===== src/rtl/reg_file_if.sv =====
// Register-file port bundle: two read ports, one writeback port, HI readout.
// The datapath side (decode/ALU) is master; the register file is slave.
interface reg_file_if #(
    parameter int DATA_W = 16,
    parameter int ADDR_W = 5
);
    logic [ADDR_W-1:0]   rs_addr;
    logic [ADDR_W-1:0]   rt_addr;
    logic [ADDR_W-1:0]   rd_addr;
    logic                wr_en;
    logic                hi_wr_en;
    logic [2*DATA_W-1:0] wr_data;
    logic [DATA_W-1:0]   rd_data_a;
    logic [DATA_W-1:0]   rd_data_b;
    logic [DATA_W-1:0]   hi_data;

    modport master (
        output rs_addr,
        output rt_addr,
        output rd_addr,
        output wr_en,
        output hi_wr_en,
        output wr_data,
        input  rd_data_a,
        input  rd_data_b,
        input  hi_data
    );

    modport slave (
        input  rs_addr,
        input  rt_addr,
        input  rd_addr,
        input  wr_en,
        input  hi_wr_en,
        input  wr_data,
        output rd_data_a,
        output rd_data_b,
        output hi_data
    );
endinterface


===== src/rtl/reg_file.sv =====
// Architectural GPR file with HI register: two async reads, one clocked write.
// GPR0 is hardwired zero; the upper half of the writeback can be captured in HI.
module reg_file #(
    parameter int DATA_W   = 16,
    parameter int NUM_REGS = 32,
    parameter int ADDR_W   = 5
) (
    input  logic       clk,
    input  logic       reset,
    reg_file_if.slave  bus
);
    logic [DATA_W-1:0] gpr [NUM_REGS];
    logic [DATA_W-1:0] hi;
    logic              armed;
    logic              gpr_we;
    logic              hi_we;

    // armed stays low for the first edge after reset release, so a write
    // presented on the releasing edge is never taken, whatever the ordering.
    assign gpr_we = armed & bus.wr_en & (bus.rd_addr != '0);
    assign hi_we  = armed & bus.hi_wr_en;

    always_ff @(posedge clk or posedge reset) begin
        if (reset) begin
            for (int i = 0; i < NUM_REGS; i++) begin
                gpr[i] <= '0;
            end
            hi    <= '0;
            armed <= 1'b0;
        end else begin
            armed <= 1'b1;
            if (gpr_we) begin
                gpr[bus.rd_addr] <= bus.wr_data[DATA_W-1:0];
            end
            if (hi_we) begin
                hi <= bus.wr_data[2*DATA_W-1:DATA_W];
            end
        end
    end

    // No write bypass: reads see stored state only, breaking the ALU loop.
    assign bus.rd_data_a = (bus.rs_addr == '0) ? '0 : gpr[bus.rs_addr];
    assign bus.rd_data_b = (bus.rt_addr == '0) ? '0 : gpr[bus.rt_addr];
    assign bus.hi_data   = hi;
endmodule

===== src/flat_wrapper.sv =====
// flat-port wrapper written by rule: the top's interface ports become plain ports
module reg_file_flat 
#(
    parameter int DATA_W   = 16,
    parameter int NUM_REGS = 32,
    parameter int ADDR_W   = 5
)
  (clk, reset, bus_rs_addr, bus_rt_addr, bus_rd_addr, bus_wr_en, bus_hi_wr_en, bus_wr_data, bus_rd_data_a, bus_rd_data_b, bus_hi_data);
  reg_file_if #(.DATA_W(DATA_W), .ADDR_W(ADDR_W)) bus_i ();
  input  logic clk;
  input  logic reset;
  input wire logic [$bits(bus_i.rs_addr)-1:0] bus_rs_addr;
  input wire logic [$bits(bus_i.rt_addr)-1:0] bus_rt_addr;
  input wire logic [$bits(bus_i.rd_addr)-1:0] bus_rd_addr;
  input wire logic [$bits(bus_i.wr_en)-1:0] bus_wr_en;
  input wire logic [$bits(bus_i.hi_wr_en)-1:0] bus_hi_wr_en;
  input wire logic [$bits(bus_i.wr_data)-1:0] bus_wr_data;
  output wire logic [$bits(bus_i.rd_data_a)-1:0] bus_rd_data_a;
  output wire logic [$bits(bus_i.rd_data_b)-1:0] bus_rd_data_b;
  output wire logic [$bits(bus_i.hi_data)-1:0] bus_hi_data;
  assign bus_i.rs_addr = bus_rs_addr;
  assign bus_i.rt_addr = bus_rt_addr;
  assign bus_i.rd_addr = bus_rd_addr;
  assign bus_i.wr_en = bus_wr_en;
  assign bus_i.hi_wr_en = bus_hi_wr_en;
  assign bus_i.wr_data = bus_wr_data;
  assign bus_rd_data_a = bus_i.rd_data_a;
  assign bus_rd_data_b = bus_i.rd_data_b;
  assign bus_hi_data = bus_i.hi_data;
  reg_file #(.DATA_W(DATA_W), .NUM_REGS(NUM_REGS), .ADDR_W(ADDR_W)) u_core (.clk(clk), .reset(reset), .bus(bus_i));
endmodule

===== config.mk =====
export PLATFORM = asap7
export DESIGN_NAME = reg_file_flat
export DESIGN_NICKNAME = d
export VERILOG_FILES = /design/src/rtl/reg_file_if.sv /design/src/rtl/reg_file.sv /design/src/flat_wrapper.sv
export SDC_FILE = /design/constraint.sdc
export NUM_CORES = 1
export LEC_CHECK = 0
export ABC_CLOCK_PERIOD_IN_PS = 1040
export BUFFER_PORTS_ARGS = -buffer_cell BUFx2_ASAP7_75t_R
export CORE_MARGIN = 1
export CORE_UTILIZATION = 25
export CORNER = BC
export CTS_CLUSTER_SIZE = 40
export DETAILED_ROUTE_END_ITERATION = 12
export GPL_TIMING_DRIVEN = 0
export PLACE_DENSITY = 0.49
export SLEW_MARGIN = 25
export SYNTH_ARGS = -nofsm -noshare
export SYNTH_HDL_FRONTEND = slang
export SYNTH_SLANG_ARGS = --single-unit

===== constraint.sdc =====
# times in ps, capacitances in fF
create_clock -name clk -period 1040 [get_ports clk]
set_input_delay 156 -clock clk [delete_from_list [all_inputs] [get_ports clk]]
set_output_delay 156 -clock clk [all_outputs]
set_load 3 [all_outputs]

==> flow_summary.json, run 1 <==
{
  "power.leakage_nw": 294,
  "clk_latency_ps": 70,
  "ys_seq_area_frac": 0.411,
  "reg2reg_depth": 7,
  "required_ps": 884,
  "r2r_slack_ps": 762,
  "crit_chain": "BUFx2 -> INVx1 -> BUFx2 -> BUFx2 -> AOI211x1 -> OR3x1 -> OA211x2 -> BUFx2",
  "syn2layout_area_growth_pct": 13.2,
  "die_h_um": 45.5,
  "r2r-end": "u_core.gpr[167]",
  "die_w_um": 45.5,
  "worst-path-max-fanout": 10,
  "regToRegStartpoint": "u_core.armed",
  "dp_hpwl_um": 16000,
  "rsz0062_at_grt": "false",
  "status": "finished, final reports clean",
  "slew_headroom": 0.322,
  "detail_route.wl_per_cell_um": 4.57,
  "setup.worst_path.start_class": "primary input",
  "yosysUniqueCellTypes": 27,
  "hold_viol": 0,
  "track_usage": 0.118,
  "max_stage_delay_ps": 48,
  "cts.sinks": 513,
  "grt_pass1_vias": 33073,
  "die-area_mm2": 0.00207,
  "clockRootBuffer": "BUFx16f",
  "grt_max_degree": 71,
  "cts_setup_buffers": 0,
  "firstDrtPassIters": 6,
  "worst_pin_slew_ps": 217,
  "clkTransAtPathRegs_ps": 12,
  "place_congestion": 0.676,
  "cts_made_buffers": 34,
  "maxCapViolCount": 0,
  "antenna_cells": 0,
  "hp-class": "flop to flop",
  "crit_path_frequent_cell": "BUFx2",
  "postCtsHoldBufs": 0,
  "pre_cts_slack_ps": 452,
  "avgSynthCellArea_um2": 0.132,
  "syn_inst": 3584,
  "ant_nets": 0,
  "crit_path_top_delay_cell": "INVx1",
  "io_pins": 99,
  "start_util": 0.252,
  "cts.htree.levels": 2,
  "pwr_density_cell_mw_per_mm2": 4570,
  "fin_skew_ps": 7.24,
  "max_freq_ghz": 1.68,
  "core_mm2": 0.00188,
  "clock_path_buffers": 3,
  "crit_type": "primary input to primary output",
  "fin_nets": 4283,
  "synthTopCellsByArea": "DFFASRHQNx1 (41%), NAND2x1 (13%), OA21x2 (12%), OA211x2 (11%), AO21x1 (5.8%)",
  "fin_ws_ps": 445,
  "drt_wl_total_um": 21300,
  "yosysTopAreaCellShare": 0.411,
  "finalSetupTns_ps": 0,
  "layout_common_cells": "NAND2x1 (715), OA21x2 (555), TIEHIx1 (514), DFFASRHQNx1 (513), OA211x2 (429)",
  "first_iter_violations": 1165,
  "hold_end": "u_core.gpr[194]",
  "finalSetupViolations": 0,
  "cts_tree": "built",
  "post_cts_resized": 0,
  "syn_area_um2": 473,
  "synth_top_area_cell": "DFFASRHQNx1",
  "drv_slew": 0,
  "gr-total-overflow": 0,
  "crit_arrival_ps": 439,
  "min_period_over_period": 0.572,
  "period_minus_slack_ps": 595,
  "yosys_warnings": 1,
  "final_common_cell": "NAND2x1",
  "end_kind": "primary output",
  "drt_drc_violations_left": 0,
  "vias_per_cell": 9.02,
  "vias": 41998,
  "ys_ff_latch": 513,
  "hp-start": "u_core.gpr[194]",
  "min_path_cells": 2,
  "grt_first_pass_wirelength_um": 27500,
  "vdd_ir_drop_max_mv": 2.95,
  "row_count": 160,
  "io_buffer_count": 91,
  "drive_gt1_frac": 0.377
}
[layout make-up]
cell class / count / area (um^2)
inverters: 302 / 13.3
plain buffers: 354 / 27.7
repair buffers: 99 / 9.20
multi-input cells: 2414 / 238
clock inverters: 18 / 3.32
fillers: 8793 / 1340
flip-flops and latches: 513 / 194
well taps: 401 / 11.7
clock buffers: 43 / 15.8
tie cells: 514 / 22.5
[per-stage QoR]
stage | utilization | std cells | instance area, um^2 | hold WS (ps) | total power [mW]
after CTS | 0.285 | 4658 | 536 | 48.4 | 2.44
after global routing | 0.285 | 4658 | 536 | 49.5 | 2.50
after floorplan | - | 4097 | 496 | 46.9 | 1.51
after detailed placement | 0.275 | 4597 | 517 | 47.7 | 1.64
final | 0.285 | 4658 | 536 | 48.5 | 2.45
after global placement | 0.274 | 4589 | 514 | 48.2 | 1.67
[layer usage]
| layer | routed length (um) | track usage | vias to the layer above |
|---|---|---|---|
| M7 | 62 | 0.00294 | - |
| M6 | 43 | 0.00181 | 12 |
| M5 | 789 | 0.0271 | 25 |
| M4 | 2590 | 0.0430 | 485 |
| M3 | 10300 | 0.242 | 3649 |
| M2 | 7490 | 0.260 | 24751 |
| M1 | - | - | 13076 |
[synth_stat cells, drive strengths merged]
cell type	number
AO21	312
OAI21	12
NOR2	9
AND3	43
OA21	555
AO221	14
OA33	1
AOI211	37
OR5	28
OA211	429
AOI21	7
INV	302
OR3	122
AND2	64
DFFASRHQN	513
NAND2	715
OR2	41
OAI22	1
TIEHI	1
AO32	13
OR4	11
BUF	354
[registers in the layout (all words and copies together) (netlist names)]
name / flops
u_core.bus.hi_data: 16
u_core.armed: 1
u_core.gpr: 496
[worst max-delay path by stage]
stage / start / to / cells after the start
final: bus_rs_addr[2] / bus_rd_data_a[8] / 8
after global routing: bus_rs_addr[2] / bus_rd_data_a[8] / 8
after CTS: bus_rs_addr[2] / bus_rd_data_a[8] / 8
after detailed placement: bus_rs_addr[2] / bus_rd_data_a[10] / 8
after global placement: reset / u_core.gpr[61] / 2
after floorplan: reset / u_core.armed / 1
[critical path: cells and delay by family]
| kind | cells | cell delay (ps) |
|---|---|---|
| buffers and inverters | 5 | 171 |
| AO/OA/AOI/OAI | 2 | 52 |
| AND/OR/NAND/NOR | 1 | 30 |
[logic make-up (layout without fill, tap and decap cells)]
group                  after synthesis  in the layout  share of synthesized area
AO/OA/AOI/OAI                     1381           1381                      0.309
AND/OR/NAND/NOR                   1033           1033                      0.193
buffers and inverters              656            816                     0.0864
other                                1            514                  0.0000924
flip-flops                         513            513                      0.411
[where the power goes]
part           switching (mW)  total, mW  internal (mW)
clock                   0.331      0.804          0.473
sequential              0.112      0.920          0.808
combinational           0.360      0.726          0.365
Note: power is estimated with default switching activity, not from simulation.
==> run 2, diff against run 1 <==
Settings changed: ABC_CLOCK_PERIOD_IN_PS 1040 to 500.
Clock period 1040 ps to 500 ps, I/O delays scaled along.
==> run 2 against run 1 <==
Compared with the run above: non-clock buffer count up 17; sequential share of layout area up 0.083 points; flip-flop and latch count stayed put; hold slack lost 31 ps; setup slack lost 380 ps; power increased by 100%; final cell count increased by 0.24%; critical path depth stayed put; design area decreased by 0.23%; combinational power rose by 110%; utilization fell by 0.065 points; critical endpoint is now bus_rd_data_a[4]; largest cell class unchanged; largest power group unchanged.
==> flow_summary.json, run 2 (synthesis gave the netlist of run 1 again) <==
{
  "die_h_um": 45.5,
  "wl_m3_um": 9940,
  "crit_path_top_delay_cell": "INVx1",
  "clk_latency_ps": 78,
  "die_w_um": 45.5,
  "instances_no_fill": 4669,
  "cts_made_buffers": 30,
  "regMostFlops": "u_core.gpr",
  "switching_share": 0.324,
  "status": "finished, final reports clean",
  "required_ps": 425,
  "topRoutingLayerUsed": "M7",
  "max_stage_delay_ps": 50,
  "drive_gt1_frac": 0.379,
  "firstDrtPassIters": 5,
  "holdWs_ps": 17.8,
  "place_congestion": 0.662,
  "finalSetupViolations": 0,
  "post_cts_resized": 0,
  "cts.htree.levels": 1,
  "detail_route.wl_per_cell_um": 4.48,
  "syn2layout_area_growth_pct": 13.0,
  "antenna_cells": 0,
  "ant_nets": 0,
  "clkTransAtPathRegs_ps": 15,
  "fin_util": 0.285,
  "crit_chain": "BUFx2 -> INVx1 -> BUFx2 -> BUFx2 -> AOI211x1 -> OR3x1 -> OA211x2 -> BUFx2",
  "cts.sinks": 513,
  "r2r_slack_ps": 214,
  "pre_cts_slack_ps": 77.8,
  "worst_pin_slew_ps": 234,
  "vias_per_cell": 8.91,
  "dp_cells": 4594,
  "period_minus_slack_ps": 433,
  "regToRegStartpoint": "u_core.armed",
  "seqPwrFrac": 0.385,
  "first_iter_violations": 1260,
  "power.switching_mw": 1.61,
  "power_frac_comb": 0.304,
  "pwr_density_cell_mw_per_mm2": 9270,
  "die-area_mm2": 0.00207,
  "vias": 41595,
  "crit_arrival_ps": 358,
  "power.leakage_nw": 293,
  "reg2reg_depth": 7,
  "grt_max_degree": 100,
  "grt_first_pass_wirelength_um": 27200,
  "cts_tree": "built",
  "dp_hpwl_um": 15500,
  "io_buffer_count": 91,
  "slew_headroom": 0.270,
  "postPlaceCellArea_um2": 516,
  "layout_common_cells": "NAND2x1 (715), OA21x2 (555), TIEHIx1 (514), DFFASRHQNx1 (513), OA211x2 (429)",
  "maxCapViolCount": 0,
  "drt_wl_total_um": 20900,
  "grt_pass1_vias": 32786,
  "wl_m4_um": 2710,
  "start_util": 0.252,
  "crit_type": "primary input to primary output",
  "fin_skew_ps": 9.56,
  "gr-total-overflow": 0,
  "core_mm2": 0.00188,
  "vdd_ir_drop_max_mv": 3.94,
  "final_common_cell": "NAND2x1",
  "postLayoutCellArea_um2": 535,
  "fin_nets": 4296,
  "max_freq_ghz": 2.31,
  "fin_ws_ps": 66.6,
  "drt-m2-wl_um": 7460,
  "drt_drc_violations_left": 0,
  "clock_path_buffers": 3,
  "total_power_mw": 4.96,
  "end_kind": "primary output",
  "cts_setup_buffers": 0,
  "r2r-end": "u_core.gpr[303]",
  "min_period_over_period": 0.867,
  "setup.worst_path.start_class": "primary input",
  "largest_reg_flops": 496,
  "track_usage": 0.116,
  "drv_slew": 0,
  "row_count": 160,
  "finalSetupTns_ps": 0,
  "hp-class": "primary input to asynchronous set/reset pin",
  "io_pins": 99,
  "p_int_mw": 3.35,
  "crit_path_frequent_cell": "BUFx2",
  "rsz0062_at_grt": "false",
  "hold_viol": 0,
  "pwr-share-clk": 0.312,
  "clockRootBuffer": "BUFx16f",
  "worst-path-max-fanout": 10
}
run 2: cell count changes in the layout (fill, tap and decap cells not counted), sizes merged:
cell | previous run | this run
BUF | 496 | 512
INV | 315 | 313
CKINVDC | 5 | 2
run 2: critical path, delay by kind of cell:
family	cells	cell delay, ps
AO/OA/AOI/OAI	2	50
buffers and inverters	5	177
AND/OR/NAND/NOR	1	33
run 2: area by class of cell:
class | instances | area, um^2
clock buffers | 42 | 14.8
well taps | 401 | 11.7
flip-flops and latches | 513 | 194
inverters | 302 | 13.4
repair buffers | 116 | 10.4
multi-input cells | 2414 | 238
fillers | 8846 | 1340
clock inverters | 13 | 1.82
tie cells | 514 | 22.5
plain buffers | 354 | 27.7
run 2: timing repair:
item	4_1_cts	5_1_grt
endpoints found under the setup margin	0	0
hold buffers	17	0
endpoints found under the hold margin	34	0
run 2: worst max path at each step:
stage | start | to | slack, ps
final | bus_rs_addr[2] | bus_rd_data_a[4] | 67
after global routing | bus_rs_addr[2] | bus_rd_data_a[8] | 66
after CTS | bus_rs_addr[2] | bus_rd_data_a[4] | 77
after detailed placement | bus_rs_addr[2] | bus_rd_data_a[4] | 78
after global placement | reset | u_core.gpr[132] | -117
after floorplan | reset | u_core.armed | 101
run 2: power by group through the flow:
stage	Sequential [mW]	Clock [mW]	Combinational, mW
finish	1.91	1.55	1.51
CTS	1.90	1.56	1.48
global route	1.92	1.60	1.54
floorplan	1.91	0	1.21
detailed placement	1.93	0	1.47
global placement	1.98	0	1.46
run 2: per-layer routing:
layer	vias up	GRT usage
M7	-	0
M6	4	0
M5	10	0.0285
M4	414	0.0436
M3	3624	0.233
M2	24443	0.263
M1	13100	-
